### src/rtl/input_pkg.sv
// Shared types and helpers for the input conditioner: repeat-FSM state
// encoding, default tick constant and a counter-width helper.
package input_pkg;

  typedef enum logic [1:0] {
    RPT_IDLE   = 2'd0,
    RPT_DELAY  = 2'd1,
    RPT_REPEAT = 2'd2
  } rpt_state_e;

  localparam int unsigned TICK_1MS_50MHZ = 50000;

  // Bits needed to hold 0..n-1; never less than one bit.
  function automatic int unsigned cnt_width(input int unsigned n);
    return (n <= 1) ? 1 : $clog2(n);
  endfunction

endpackage

### src/rtl/input_channel.sv
// One conditioner channel: 2-FF synchroniser, tick-based debounce, press/release
// pulses and, with INPUT_AUTOREPEAT_EN defined, a hold-to-repeat FSM.
//
// state      | meaning
// RPT_IDLE   | key up, no repeat activity
// RPT_DELAY  | key held, counting DAS_TICKS to the first repeat
// RPT_REPEAT | key held, one repeat every ARR_TICKS
module input_channel
  import input_pkg::*;
#(
  parameter int unsigned DEBOUNCE_TICKS = 5
`ifdef INPUT_AUTOREPEAT_EN
  ,
  parameter int unsigned DAS_TICKS      = 170,
  parameter int unsigned ARR_TICKS      = 50
`endif
) (
  input  logic CLOCK_50,
  input  logic reset,
  input  logic tick,
  input  logic raw_in,
  output logic level,
  output logic press,
  output logic release_o,
  output logic fire
);

  localparam int unsigned DB_W = cnt_width(DEBOUNCE_TICKS + 1);
  localparam logic [DB_W-1:0] DB_LAST = DB_W'(DEBOUNCE_TICKS - 1);

  logic            sync0_q, sync1_q;
  logic            level_q, level_d;
  logic [DB_W-1:0] db_cnt_q, db_cnt_d;
  logic            press_q, press_d;
  logic            release_q, release_d;
  logic            fire_q, fire_d;

  always_comb begin
    level_d   = level_q;
    db_cnt_d  = db_cnt_q;
    press_d   = 1'b0;
    release_d = 1'b0;
    if (sync1_q == level_q) begin
      db_cnt_d = '0;
    end else if (tick) begin
      if (db_cnt_q == DB_LAST) begin
        level_d   = sync1_q;
        db_cnt_d  = '0;
        press_d   = sync1_q;
        release_d = ~sync1_q;
      end else begin
        db_cnt_d = db_cnt_q + 1'b1;
      end
    end
  end

`ifdef INPUT_AUTOREPEAT_EN
  localparam int unsigned RP_MAX = (DAS_TICKS > ARR_TICKS) ? DAS_TICKS : ARR_TICKS;
  localparam int unsigned RP_W   = cnt_width(RP_MAX);
  localparam logic [RP_W-1:0] DAS_LAST = RP_W'(DAS_TICKS - 1);
  localparam logic [RP_W-1:0] ARR_LAST = RP_W'(ARR_TICKS - 1);

  rpt_state_e      state_q, state_d;
  logic [RP_W-1:0] rp_cnt_q, rp_cnt_d;
  logic            rpt_fire;

  always_comb begin
    state_d  = state_q;
    rp_cnt_d = rp_cnt_q;
    rpt_fire = 1'b0;
    case (state_q)
      RPT_IDLE: ;
      RPT_DELAY: begin
        if (tick) begin
          if (rp_cnt_q == DAS_LAST) begin
            rpt_fire = 1'b1;
            state_d  = RPT_REPEAT;
            rp_cnt_d = '0;
          end else begin
            rp_cnt_d = rp_cnt_q + 1'b1;
          end
        end
      end
      RPT_REPEAT: begin
        if (tick) begin
          if (rp_cnt_q == ARR_LAST) begin
            rpt_fire = 1'b1;
            rp_cnt_d = '0;
          end else begin
            rp_cnt_d = rp_cnt_q + 1'b1;
          end
        end
      end
      default: state_d = RPT_IDLE;
    endcase
    if (press_d) begin
      state_d  = RPT_DELAY;
      rp_cnt_d = '0;
    end
    // A release wins over a repeat tick landing in the same cycle.
    if (release_d) begin
      state_d  = RPT_IDLE;
      rp_cnt_d = '0;
      rpt_fire = 1'b0;
    end
    fire_d = press_d | rpt_fire;
  end

  always_ff @(posedge CLOCK_50) begin
    if (reset) begin
      state_q  <= RPT_IDLE;
      rp_cnt_q <= '0;
    end else begin
      state_q  <= state_d;
      rp_cnt_q <= rp_cnt_d;
    end
  end
`else
  always_comb fire_d = press_d;
`endif

  always_ff @(posedge CLOCK_50) begin
    if (reset) begin
      sync0_q   <= 1'b0;
      sync1_q   <= 1'b0;
      level_q   <= 1'b0;
      db_cnt_q  <= '0;
      press_q   <= 1'b0;
      release_q <= 1'b0;
      fire_q    <= 1'b0;
    end else begin
      sync0_q   <= raw_in;
      sync1_q   <= sync0_q;
      level_q   <= level_d;
      db_cnt_q  <= db_cnt_d;
      press_q   <= press_d;
      release_q <= release_d;
      fire_q    <= fire_d;
    end
  end

  assign level     = level_q;
  assign press     = press_q;
  assign release_o = release_q;
  assign fire      = fire_q;

endmodule

### src/rtl/input_conditioner.sv
// Multi-channel input front end: shared tick prescaler plus one input_channel
// per raw input. Auto-repeat is built in when INPUT_AUTOREPEAT_EN is defined.
module input_conditioner
  import input_pkg::*;
#(
  parameter int unsigned N_CH           = 4,
  parameter int unsigned TICK_DIV       = TICK_1MS_50MHZ,
  parameter int unsigned DEBOUNCE_TICKS = 5,
  parameter int unsigned DAS_TICKS      = 170,
  parameter int unsigned ARR_TICKS      = 50
) (
  input  logic            CLOCK_50,
  input  logic            reset,
  input  logic [N_CH-1:0] raw_in,
  output logic [N_CH-1:0] level,
  output logic [N_CH-1:0] press,
  // "release" is a reserved word, hence the _o suffix.
  output logic [N_CH-1:0] release_o,
  output logic [N_CH-1:0] fire
);

  if (TICK_DIV < 2 || DEBOUNCE_TICKS < 1 || DAS_TICKS < 1 || ARR_TICKS < 1) begin : g_bad_params
    $error("input_conditioner: illegal parameter set");
  end

  localparam int unsigned PS_W = cnt_width(TICK_DIV);
  localparam logic [PS_W-1:0] PS_LAST = PS_W'(TICK_DIV - 1);

  logic [PS_W-1:0] ps_cnt_q, ps_cnt_d;
  logic            tick;

  always_comb begin
    tick     = (ps_cnt_q == PS_LAST);
    ps_cnt_d = tick ? '0 : ps_cnt_q + 1'b1;
  end

  always_ff @(posedge CLOCK_50) begin
    if (reset) ps_cnt_q <= '0;
    else       ps_cnt_q <= ps_cnt_d;
  end

  for (genvar i = 0; i < int'(N_CH); i++) begin : g_ch
    input_channel #(
      .DEBOUNCE_TICKS(DEBOUNCE_TICKS)
`ifdef INPUT_AUTOREPEAT_EN
      ,
      .DAS_TICKS     (DAS_TICKS),
      .ARR_TICKS     (ARR_TICKS)
`endif
    ) u_ch (
      .CLOCK_50 (CLOCK_50),
      .reset    (reset),
      .tick     (tick),
      .raw_in   (raw_in[i]),
      .level    (level[i]),
      .press    (press[i]),
      .release_o(release_o[i]),
      .fire     (fire[i])
    );
  end

endmodule

### config.mk
export PLATFORM = asap7
export DESIGN_NAME = input_conditioner
export DESIGN_NICKNAME = d
export VERILOG_FILES = /design/src/rtl/input_pkg.sv /design/src/rtl/input_channel.sv /design/src/rtl/input_conditioner.sv
export SDC_FILE = /design/constraint.sdc
export NUM_CORES = 1
export LEC_CHECK = 0
export BUFFER_PORTS_ARGS = -buffer_cell BUFx2_ASAP7_75t_R
export CAP_MARGIN = 25
export CELL_PAD_IN_SITES_DETAIL_PLACEMENT = 2
export CELL_PAD_IN_SITES_GLOBAL_PLACEMENT = 2
export CORE_MARGIN = 1
export CORE_UTILIZATION = 43
export CORNER = TC
export DETAILED_ROUTE_END_ITERATION = 12
export HOLD_SLACK_MARGIN = 3.0
export PLACE_DENSITY = 0.92
export SETUP_SLACK_MARGIN = 5.0
export SLEW_MARGIN = 20
export SYNTH_ARGS = -nofsm -noshare
export SYNTH_HDL_FRONTEND = slang
export SYNTH_SLANG_ARGS = --single-unit
### constraint.sdc
# times in ps, capacitances in fF
create_clock -name CLOCK_50 -period 630 [get_ports CLOCK_50]
set_clock_uncertainty 10 [all_clocks]
set_input_delay 0 -clock CLOCK_50 [delete_from_list [all_inputs] [get_ports CLOCK_50]]
set_output_delay 0 -clock CLOCK_50 [all_outputs]
set_load 2 [all_outputs]
; Word level (Yosys, flattened, before mapping)
; Index checks and enable logic that the tools add are counted.
[word_totals]
ff_bits = 48
in_bits = 6
[classes]
n_addsub = 5
eq_ne = 9
n_mux = 4
bitwise = 13
n_reduce_logical = 13
[op_table]
columns = cell, n
row1 = $add A16 B1 Y16 const B, 1
row2 = $eq A16 B16 Y1 const B, 1
row3 = $reduce_or A4 Y1, 4
row4 = $not A1 Y1, 13
row5 = $add A3 B1 Y3 const B, 4
row6 = $eq A3 B3 Y1 const B, 4
row7 = $mux W3, 4
row8 = $reduce_and A3 Y1, 4
row9 = $reduce_or A2 Y1, 5
row10 = $eq A1 B1 Y1, 4

; Longest topological paths before layout
; Gate-level depths: netlist (run 1).
[logic_depth]
depth_word = 3
depth_mapped = 6

; Cells and area by module
; A second synthesis (run 1) with hierarchy kept.
[unflattened]
cells_unflattened = 228
area_unflattened_um2 = 30.953
[by_module_without_submodules]
columns = mod, n_inst, cells_per_inst, area_per_inst_um2
row1 = input_channel, 4, 38, 5.074
row2 = input_conditioner, 1, 76, 10.658

; Worst setup path before layout (run 1)
; No wires, ideal clock.
[synth_path]
kind = reg-to-reg
from = register ps_cnt_q[1]
to = register g_ch[0].u_ch.db_cnt_q[0]
setup_time_ps = 20.6
t_arrival_ps = 267.1
required_time_ps = 599.4
slack_ps = 332.2
stages_incl_launch_ff = 6
period_less_slack_ps = 297.8
cell_sequence = DFFHQNx1 OR4x1 OR5x1 BUFx6f OR5x1 AOI21x1
[synth_between]
elab_chain_len = 1
[synth_rtl]
columns = item, line
row1 = from (decl), input_conditioner.sv:29  ; logic [PS_W-1:0] ps_cnt_q, ps_cnt_d;
row2 = from (signal assigned), input_conditioner.sv:39  ; else ps_cnt_q <= ps_cnt_d;
row3 = $eq A16 B16 Y1, input_conditioner.sv:33  ; tick = (ps_cnt_q == PS_LAST);
row4 = to (signal assigned), input_channel.sv:135  ; db_cnt_q <= db_cnt_d;
row5 = to (decl), input_channel.sv:33  ; logic [DB_W-1:0] db_cnt_q, db_cnt_d;
; No other way between the ends.
; A chain may end at the register's enable or synchronous reset.

; Final worst setup path (run 1)
[layout_path]
from = register ps_cnt_q[0]
to = register g_ch[0].u_ch.db_cnt_q[2]
; Same word-level chain as after synthesis.

==> impl_metrics.csv, run 1 <==
group,metric,value,unit
place,finalWeightedCongestion,0.533,
worst_setup_path,critical-path-top-delay-family,"simple AND/OR/NAND/NOR gates",
routing,post-route-drc-count,0,
routing,detailroute.wirelength.m3,496,µm
die,die_h,11.3,µm
worst_setup_path,critPathSlowestCell,"OR5x1_ASAP7_75t_R",
cts,htree_levels,2,
power_and_ir_drop,static-leakage-power,34.0,nW
die,io-pin-count,22,
cells_and_area,diodes,0,
cells_and_area,drive_above_1_share,24.5,%
logic_synthesis,yosys_warnings,1,
logic_synthesis,syn_area_per_cell,0.127,µm²
worst_setup_path,critPathArrivalTime,405,ps
cells_and_area,post_route_insts_no_fill,374,
power_and_ir_drop,ir_drop,1.17,mV
die,floorplan.initialDensity,43.7,%
cts,cts.sinks,48,
die,placementRows,34,
sta,fmax,2690,MHz
routing,wl_m2,313,µm
routing,finalWirelength,865,µm
worst_setup_path,worst_ep_required_time,662,ps
routing,route.antenna.remaining_nets,0,
sta,setup_viol_count_final,0,
grt,grt_pass1_wl,1.36,mm
logic_synthesis,synthesis.nets,297,
routing,detailroute.via_count,2714,
routing,viasPerCell,7.26,
worst_setup_path,library_cell_appearing_most_often_on_the_critical_path,"OR4x1_ASAP7_75t_R",
sta,maxSlewViolCount,0,
worst_setup_path,startpoint_type,"flop",
cells_and_area,nets,312,
cts,clockBufferDepth,2,
cells_and_area,areaGrowthSynthToFinish,9.25,%
worst_setup_path,critical_path_buf_inv_count,0,
power_and_ir_drop,total_power,161,µW
die,fp.dieW,11.3,µm
place,place_hpwl,535,µm
sta,worst-slew-pin-transition,162,ps
worst_setup_path,cpPeakStageDelay,101,ps
routing,total_m4_wirelength_after_detailed_routing,36,µm
place,placed_instances,350,
cts,cts-root-buf,"BUFx2_ASAP7_75t_R",
worst_setup_path,cp-end-kind,"flop",
cts,cts_repair_resize_count,0,
worst_setup_path,crit_path_cell_trace,"OR4x1, OR5x1, OR4x1, NAND3x1",
cts,clk-insertion-delay-late,60,ps
routing,dr.pass1.iters,3,
logic_synthesis,synthDistinctLibCells,25,
cts,cts-buffers-inserted,5,
grt,globalRouteTotalUtil,8.58,%
sta,final.period_utilization,59.1,%
cts,cts_tree,"built",
grt,grt_pass1_vias,2732,
logic_synthesis,fraction_of_the_yosys_area_taken_by_sequential_cells,37.8,%
logic_synthesis,ys_seq_elements,48,
routing,dr.max_layer_used,"M5",
sta,period_minus_slack,372,ps
cts,clk_transition_reported_paths,49,ps
grt,global_route.overflow_total,0,
sta,setup_tns,0,ps
worst_setup_path,critPathMaxFanout,15,
cts,postCtsHoldBufs,17,
cells_and_area,design_area,40.5,µm²
worst_setup_path,path_class,"flop to flop",
cts,post-cts-setup-buffers,0,
grt,grt_start_max_net_pins,34,
logic_synthesis,netlist_instances,291,
flow_run,timing.max_cap.violations,0,
sta,slew_headroom,49.5,%
hold_path,hold_path_startpoint,"reset",
logic_synthesis,mappedNetlistArea,37.0,µm²
place,post_dp_cell_area,38.2,µm²
run_status,outcome,"completed",
routing,wl_per_cell,2.31,µm
die,dieArea,127,µm²
sta,rsz_0062_raised_after_global_routing,"no",
worst_setup_path,timing.critical_path.from,"ps_cnt_q[0]",
place,number_of_input_and_output_port_buffers_inserted,21,
hold_path,hold_path_class,"input port to flop",
routing,detail_route.iter0.violations,85,
sta,finalHoldViolations,0,
cells_and_area,final_core_util,47.7,%
die,core,84.8,µm²
worst_setup_path,regToRegStartpoint,"ps_cnt_q[0]",
power_and_ir_drop,power_density,3970,mW/mm²
worst min-delay path, stage by stage:
cell and delay [ps]:
BUFx2_ASAP7_75t_R 13, BUFx2_ASAP7_75t_R 54, NOR2x1_ASAP7_75t_R 21
per-layer routing:
layer  vias to the layer above  track usage [%]
M5                           0             1.64
M6                           0                0
M1                        1055                -
M7                           -                0
M3                          94             20.0
M4                          22             2.00
M2                        1543             17.4
final timing paths:
path | endpoint | slack, ps | cells past startpoint
min reg2reg | g_ch[3].u_ch.sync1_q | 40 | 1
min | g_ch[0].u_ch.sync1_q | 5 | 3
max | g_ch[0].u_ch.db_cnt_q[2] | 258 | 4
max reg2reg | g_ch[0].u_ch.db_cnt_q[2] | 258 | 4
cells in the final DEF, fill, tap and decap left out, drive strengths merged:
| cell | netlist | final |
|---|---|---|
| AND2 | 8 | 8 |
| AND3 | 16 | 16 |
| AND4 | 7 | 7 |
| AND5 | 13 | 13 |
| AO21 | 7 | 7 |
| AO31 | 7 | 7 |
| AOI21 | 3 | 3 |
| BUF | 30 | 45 |
| DFFHQN | 48 | 48 |
| INV | 40 | 40 |
| NAND2 | 7 | 7 |
| NAND3 | 4 | 4 |
| NOR2 | 14 | 14 |
| NOR3 | 2 | 2 |
| OA21 | 1 | 1 |
| OA211 | 2 | 2 |
| OA31 | 2 | 2 |
| OAI21 | 10 | 10 |
| OR2 | 3 | 3 |
| OR3 | 28 | 28 |
| OR4 | 18 | 18 |
| OR5 | 14 | 14 |
| XNOR2 | 6 | 6 |
| XOR2 | 1 | 1 |
cell usage after synthesis:
library cell          instances  share of area (%)
BUFx2_ASAP7_75t_R            28                5.5
AND2x2_ASAP7_75t_R            8                1.9
OA211x2_ASAP7_75t_R           2               0.63
AOI21x1_ASAP7_75t_R           3               0.94
XOR2x2_ASAP7_75t_R            1               0.43
OR2x2_ASAP7_75t_R             3               0.71
OA21x2_ASAP7_75t_R            1               0.28
INVx1_ASAP7_75t_R            40                4.7
AND3x1_ASAP7_75t_R           16                3.8
NOR2x1_ASAP7_75t_R           14                3.3
NAND2x1_ASAP7_75t_R           7                1.7
NOR3x1_ASAP7_75t_R            2               0.87
OAI21x1_ASAP7_75t_R          10                3.1
AO21x1_ASAP7_75t_R            7                1.7
DFFHQNx1_ASAP7_75t_R         48                 38
OR5x1_ASAP7_75t_R            14                4.4
OR4x1_ASAP7_75t_R            18                5.0
OA31x2_ASAP7_75t_R            2                1.2
AND4x1_ASAP7_75t_R            7                1.9
BUFx6f_ASAP7_75t_R            2               0.79
AO31x2_ASAP7_75t_R            7                4.4
NAND3x1_ASAP7_75t_R           4                1.7
OR3x1_ASAP7_75t_R            28                6.6
AND5x1_ASAP7_75t_R           13                4.1
XNOR2x2_ASAP7_75t_R           6                2.6
report_power, final:
part	internal [mW]	switching (mW)	leakage, nW
Sequential	0.0903	0.00149	10.6
Combinational	0.00394	0.00388	22.1
Clock	0.0305	0.0306	1.36
Total	0.125	0.0359	34.0
state kept, by name, summed over array words and instances (netlist names):
name	flops
g_ch.u_ch.db_cnt_q	12
g_ch.u_ch.level	4
g_ch.u_ch.press	4
g_ch.u_ch.release_o	4
g_ch.u_ch.sync0_q	4
g_ch.u_ch.sync1_q	4
ps_cnt_q	16
stage by stage:
step,hold WS [ps],setup WS [ps]
floorplan,-3.95,332
global placement,12.6,279
detailed placement,12.9,270
CTS,5.60,264
global route,4.97,251
finish,5.21,258
cells by family (layout without fill, tap and decap cells):
| group | after synthesis | after routing | synth area share (%) |
|---|---|---|---|
| xor+xnor | 7 | 7 | 3.03 |
| buf+inv | 70 | 85 | 11.0 |
| compound gates | 32 | 32 | 12.2 |
| flops | 48 | 48 | 37.8 |
| simple gates | 134 | 134 | 35.9 |
area by class of cell:
cell class / count / area [µm²]
clock buffers: 7 / 1.01
fillers: 548 / 44.3
inverters: 40 / 1.75
multi-input cells: 173 / 19.0
flip-flops and latches: 48 / 14.0
well taps: 68 / 1.98
repair buffers: 38 / 2.77
Note: power is estimated with default switching activity, not from simulation.
==> run 2, diff against run 1 <==
ABC_AREA = 1   (was not set)
CORE_UTILIZATION = 35   (was 43)
PLACE_DENSITY = 0.81   (was 0.92)
clock period = 310 ps   (was 630 ps; I/O delays follow)
==> impl_metrics.csv, run 2 <==
group,metric,value,unit
run_status,outcome,"completed",
cts,clockBufferDepth,2,
worst_setup_path,startpoint_type,"flop",
worst_setup_path,critPathSlowestCell,"DFFHQNx1_ASAP7_75t_R",
routing,dr.pass1.iters,3,
die,dieArea,149,µm²
sta,rsz_0062_raised_after_global_routing,"no",
logic_synthesis,synth_top_area_share,38.4,%
routing,post-route-drc-count,0,
cells_and_area,design_area,41.1,µm²
cts,cts-buffers-inserted,5,
worst_setup_path,cpPeakStageDelay,74,ps
place,number_of_input_and_output_port_buffers_inserted,21,
cts,clk-insertion-delay-late,60,ps
logic_synthesis,mappedNetlistArea,36.5,µm²
cts,htree_levels,2,
place,finalWeightedCongestion,0.515,
power_and_ir_drop,ir_drop,2.66,mV
logic_synthesis,ys_dominant_reg_cell,"DFFHQNx1_ASAP7_75t_R",
sta,setup_viol_count_final,0,
cells_and_area,most_common_library_cell_in_the_layout_ignoring_fill_and_taps,"DFFHQNx1_ASAP7_75t_R",
sta,fmax,3570,MHz
power_and_ir_drop,power_density,7590,mW/mm²
cts,cts-root-buf,"BUFx2_ASAP7_75t_R",
routing,detail_route.iter0.violations,24,
routing,route.antenna.remaining_nets,0,
cells_and_area,drive_above_1_share,32.2,%
place,place_hpwl,499,µm
sta,final.period_utilization,90.3,%
logic_synthesis,syn_area_per_cell,0.125,µm²
logic_synthesis,synthTopCellsByArea,"DFFHQNx1_ASAP7_75t_R, NOR2x1_ASAP7_75t_R, INVx1_ASAP7_75t_R",
cts,clk_transition_reported_paths,50,ps
logic_synthesis,netlist_top_cells_count,"DFFHQNx1_ASAP7_75t_R, INVx1_ASAP7_75t_R, NOR2x1_ASAP7_75t_R, AND2x2_ASAP7_75t_R, NAND2x1_ASAP7_75t_R",
routing,detailroute.via_count,2248,
worst_setup_path,path_class,"flop to flop",
hold_path,hold-path-cell-count,6,
worst_setup_path,critPathArrivalTime,313,ps
grt,grt_pass1_vias,2476,
sta,period_minus_slack,280,ps
routing,wl_per_cell,1.78,µm
worst_setup_path,crit_path_cell_trace,"INVx2, NOR2x1, NAND2x1, NOR2x2, NAND2x1, BUFx3, NOR2x1, AOI211x1",
cells_and_area,biggestRegsByFlops,"ps_cnt_q (16), g_ch.u_ch.db_cnt_q (12)",
sta,finalHoldViolations,0,
die,die_h,12.2,µm
place,post_dp_cell_area,38.7,µm²
cells_and_area,diodes,0,
routing,finalWirelength,706,µm
cells_and_area,nets,328,
worst_setup_path,worst_ep_required_time,343,ps
die,floorplan.initialDensity,35.9,%
die,fp.dieW,12.2,µm
logic_synthesis,fraction_of_the_yosys_area_taken_by_sequential_cells,38.4,%
logic_synthesis,synthesis.nets,297,
die,core,101,µm²
grt,globalRouteTotalUtil,6.16,%
logic_synthesis,synth.largest_area_cell,"DFFHQNx1_ASAP7_75t_R",
sta,slew_headroom,65.1,%
die,placementRows,37,
worst_setup_path,timing.reg2reg.worst_path_depth,8,
sta,setup_tns,0,ps
worst_setup_path,critical_path_buf_inv_count,2,
power_and_ir_drop,static-leakage-power,35.5,nW
grt,grt_pass1_wl,1.18,mm
logic_synthesis,yosys_warnings,1,
flow_run,timing.max_cap.violations,0,
logic_synthesis,ys_seq_elements,48,
logic_synthesis,synthDistinctLibCells,26,
worst_setup_path,critPathMaxFanout,12,
die,io-pin-count,22,
logic_synthesis,synth.most_common_cell,"DFFHQNx1_ASAP7_75t_R",
logic_synthesis,netlist_instances,291,
worst_setup_path,timing.critical_path.depth,8,
cells_and_area,largest_register_ff_count,16,
cells_and_area,commonest_cells_after_routing_fill_and_taps_aside,"DFFHQNx1_ASAP7_75t_R, BUFx2_ASAP7_75t_R, INVx1_ASAP7_75t_R",
worst_setup_path,cp-end-kind,"flop",
logic_synthesis,ys_async_sr_fraction,0,%
cts,cts_tree,"built",
sta,worst-slew-pin-transition,112,ps
grt,global_route.overflow_total,0,
worst_setup_path,critical-path-top-delay-family,"simple AND/OR/NAND/NOR gates",
cells_and_area,areaGrowthSynthToFinish,12.8,%
grt,grt_start_max_net_pins,16,
cts,cts.sinks,48,
sta,maxSlewViolCount,0,
cts,post-cts-setup-buffers,0,
cells_and_area,largest_register,"ps_cnt_q",
hold_path,hold_path_class,"input port to flop",
routing,viasPerCell,5.66,
==> run 2: changes by cell type after synthesis, moves of 7 or more <==
cell                 before  now
OR4x1_ASAP7_75t_R        18    0
OR5x1_ASAP7_75t_R        14    0
OR3x1_ASAP7_75t_R        28    4
NAND3x1_ASAP7_75t_R       4   12
AND5x1_ASAP7_75t_R       13    0
AOI21x1_ASAP7_75t_R       3   15
NAND2x1_ASAP7_75t_R       7   18
AND2x2_ASAP7_75t_R        8   19
NOR2x1_ASAP7_75t_R       14   30
AO31x2_ASAP7_75t_R        7    0
OA21x2_ASAP7_75t_R        1   11
BUFx2_ASAP7_75t_R        28   17
==> run 2: area by class of cell <==
type / instances / area (µm²)
clock buffer: 7 / 0.773
inverter: 49 / 2.30
fill: 638 / 60.3
timing repair buffer: 46 / 3.41
clock inverter: 1 / 0.102
tap: 74 / 2.16
multi-input combinational: 172 / 18.4
sequential: 48 / 14.0
==> run 2: path summary, 6_finish.rpt <==
path	start	to	slack, ps
worst max-delay path	ps_cnt_q[7]	g_ch[1].u_ch.db_cnt_q[1]	30
worst min register to register	g_ch[0].u_ch.sync0_q	g_ch[0].u_ch.sync1_q	38
worst max register to register	ps_cnt_q[7]	g_ch[1].u_ch.db_cnt_q[1]	30
worst min-delay path	raw_in[3]	g_ch[3].u_ch.sync0_q	9
==> run 2: power by group <==
part	switching (mW)	internal [mW]
logic	0.00832	0.00830
registers	0.00189	0.183
clock network	0.0643	0.0457
==> run 2: worst reg2reg max path, stage by stage, from the launching register on <==
cell                  delay, ps
DFFHQNx1_ASAP7_75t_R         74
INVx2_ASAP7_75t_R            18
NOR2x1_ASAP7_75t_R           20
NAND2x1_ASAP7_75t_R          24
NOR2x2_ASAP7_75t_R           26
NAND2x1_ASAP7_75t_R          21
BUFx3_ASAP7_75t_R            35
NOR2x1_ASAP7_75t_R           19
AOI211x1_ASAP7_75t_R         16
==> run 2: kinds of logic (layout without fill, tap and decap cells) <==
kind of cell / Yosys count / after routing / synth area share (%)
simple gates: 116 / 116 / 32.5
buf+inv: 71 / 103 / 11.2
compound gates: 50 / 50 / 15.2
flops: 48 / 48 / 38.4
xor+xnor: 6 / 6 / 2.64
==> run 2: stage by stage <==
| step | std cells | utilization [%] | worst slack, ps | hold slack [ps] | total power [mW] |
|---|---|---|---|---|---|
| after floorplan | 291 | - | 44.5 | -2.97 | 0.204 |
| after global placement | 368 | 38.2 | 46.8 | 13.8 | 0.205 |
| after detailed placement | 368 | 38.2 | 43.9 | 14.2 | 0.206 |
| after CTS | 397 | 40.5 | 35.3 | 8.87 | 0.311 |
| after global routing | 397 | 40.5 | 20.2 | 8.78 | 0.319 |
| final | 397 | 40.5 | 30.1 | 9.22 | 0.312 |
==> run 2: layer usage <==
| metal | routed length (µm) | track usage (%) |
|---|---|---|
| M2 | 270 | 11.9 |
| M3 | 392 | 14.4 |
| M4 | 22 | 1.63 |
| M5 | 20 | 1.63 |
| M6 | 0 | 0 |
| M7 | 0 | 0 |
==> run 2: what timing repair did <==
item / 4_1_cts / 5_1_grt
endpoints found under the hold margin: 28 / 0
hold buffers: 21 / 0
resized for setup: 0 / 0
==> run 3, diff against run 2 <==
REMOVE_ABC_BUFFERS = 1   (was not set)
==> impl_metrics.csv, run 3 (synthesis results as in run 2) <==
group,metric,value,unit
run_status,outcome,"completed",
grt,grt_pass1_vias,2491,
cts,cts-root-buf,"BUFx2_ASAP7_75t_R",
power_and_ir_drop,total_power,320,µW
grt,global_route.overflow_total,0,
cells_and_area,most_common_library_cell_in_the_layout_ignoring_fill_and_taps,"DFFHQNx1_ASAP7_75t_R",
cts,clockBufferDepth,2,
worst_setup_path,critPathArrivalTime,309,ps
cells_and_area,drive_above_1_share,32.2,%
cts,htree_levels,2,
sta,setup_tns,0,ps
sta,setup_viol_count_final,0,
cells_and_area,fillCellCount,637,
die,die_h,12.2,µm
sta,final.period_utilization,89.0,%
grt,grt_pass1_wl,1.14,mm
cells_and_area,diodes,0,
cts,cts_tree,"built",
routing,post-route-drc-count,0,
place,number_of_input_and_output_port_buffers_inserted,21,
power_and_ir_drop,ir_drop,2.30,mV
sta,period_minus_slack,276,ps
routing,detailroute.wirelength.m3,376,µm
worst_setup_path,critPathMaxFanout,12,
die,fp.dieW,12.2,µm
routing,finalWirelength,674,µm
power_and_ir_drop,power_density,7760,mW/mm²
sta,fmax,3620,MHz
cells_and_area,design_area,41.2,µm²
routing,wl_per_cell,1.70,µm
worst_setup_path,startpoint_type,"flop",
worst_setup_path,worst_ep_required_time,343,ps
place,post_dp_cell_area,38.7,µm²
cells_and_area,largest_register_ff_count,16,
routing,viasPerCell,5.73,
routing,detailroute.via_count,2276,
die,floorplan.initialDensity,35.9,%
routing,dr.pass1.iters,2,
worst_setup_path,rr_endpoint,"g_ch[1].u_ch.db_cnt_q[1]",
die,io-pin-count,22,
grt,globalRouteTotalUtil,5.86,%
sta,worst-slew-pin-transition,115,ps
cells_and_area,final_core_util,40.6,%
worst_setup_path,timing.reg2reg.worst_path_depth,8,
worst_setup_path,path_class,"flop to flop",
die,dieArea,149,µm²
sta,rsz_0062_raised_after_global_routing,"no",
sta,finalHoldViolations,0,
routing,wl_m2,267,µm
cts,cts.sinks,48,
worst_setup_path,regToRegStartpoint,"ps_cnt_q[7]",
cells_and_area,largest_register,"ps_cnt_q",
die,core,101,µm²
flow_run,timing.max_cap.violations,0,
cells_and_area,areaGrowthSynthToFinish,13.1,%
worst_setup_path,cp-end-kind,"flop",
cells_and_area,biggestRegsByFlops,"ps_cnt_q (16), g_ch.u_ch.db_cnt_q (12)",
power_and_ir_drop,static-leakage-power,35.7,nW
hold_path,hold-path-cell-count,6,
place,place_hpwl,500,µm
cells_and_area,nets,328,
cts,clk-insertion-delay-late,59,ps
cts,cts-buffers-inserted,5,
routing,route.antenna.remaining_nets,0,
grt,grt_start_max_net_pins,17,
cts,cts_repair_resize_count,0,
routing,detail_route.iter0.violations,45,
routing,total_m4_wirelength_after_detailed_routing,19,µm
sta,slew_headroom,64.1,%
worst_setup_path,regToRegSetupSlack,34,ps
hold_path,hold_path_startpoint,"raw_in[2]",
cells_and_area,commonest_cells_after_routing_fill_and_taps_aside,"DFFHQNx1_ASAP7_75t_R, BUFx2_ASAP7_75t_R, INVx1_ASAP7_75t_R",
hold_path,hold_path_class,"input port to flop",
hold_path,hold-path-endpoint,"g_ch[2].u_ch.sync0_q",
cts,clk_transition_reported_paths,49,ps
place,finalWeightedCongestion,0.515,
die,placementRows,37,
sta,maxSlewViolCount,0,
==> run 3: worst max path at each step <==
| stage | endpoint | cells past startpoint | slack [ps] | start |
|---|---|---|---|---|
| floorplan | g_ch[1].u_ch.db_cnt_q[1] | 7 | 38 | ps_cnt_q[10] |
| global placement | g_ch[2].u_ch.db_cnt_q[1] | 8 | 45 | ps_cnt_q[7] |
| detailed placement | g_ch[2].u_ch.db_cnt_q[1] | 8 | 43 | ps_cnt_q[7] |
| CTS | ps_cnt_q[10] | 7 | 35 | ps_cnt_q[9] |
| global route | g_ch[1].u_ch.db_cnt_q[1] | 8 | 20 | ps_cnt_q[7] |
| finish | g_ch[1].u_ch.db_cnt_q[1] | 8 | 34 | ps_cnt_q[7] |
==> run 3: metal layers <==
layer	global-route usage, %	vias up	part of all wire (%)
M7	0	-	0
M6	0	0	0
M5	1.02	0	1.5
M4	1.34	17	2.8
M3	13.7	33	56
M2	12.0	1262	40
M1	-	964	-
==> run 3: power by group <==
group | total [mW] | switching, mW | internal, mW
clock | 0.118 | 0.0656 | 0.0522
sequential | 0.185 | 0.00196 | 0.183
combinational | 0.0166 | 0.00828 | 0.00830
==> run 3: repair_timing <==
| action | in CTS | in global routing |
|---|---|---|
| setup buffers | 0 | 0 |
| hold endpoints to repair | 28 | 0 |
| hold buffers | 21 | 0 |
==> run 3: final cells by class <==
class / instances / area, µm² / area share, %
clock inverter: 2 / 0.190 / 0.460
sequential: 48 / 14.0 / 34.0
clock buffer: 6 / 0.802 / 1.95
tap: 74 / 2.16 / 5.24
inverter: 49 / 2.30 / 5.59
multi-input combinational: 172 / 18.4 / 44.5
timing repair buffer: 46 / 3.41 / 8.28
==> run 3: critical path: stages, from the launching register on <==
cell and delay, ps:
DFFHQNx1_ASAP7_75t_R 74, INVx2_ASAP7_75t_R 17, NOR2x1_ASAP7_75t_R 18, NAND2x1_ASAP7_75t_R 22
NOR2x2_ASAP7_75t_R 26, NAND2x1_ASAP7_75t_R 21, BUFx3_ASAP7_75t_R 34, NOR2x1_ASAP7_75t_R 17
AOI211x1_ASAP7_75t_R 16
==> run 3: per-stage QoR <==
step / setup WS (ps) / hold slack [ps] / instances
floorplan: 37.8 / -14.5 / 269
global placement: 45.1 / 13.9 / 368
detailed placement: 42.9 / 14.0 / 368
CTS: 34.8 / 6.30 / 397
global route: 19.8 / 8.28 / 397
finish: 34.0 / 10.0 / 397
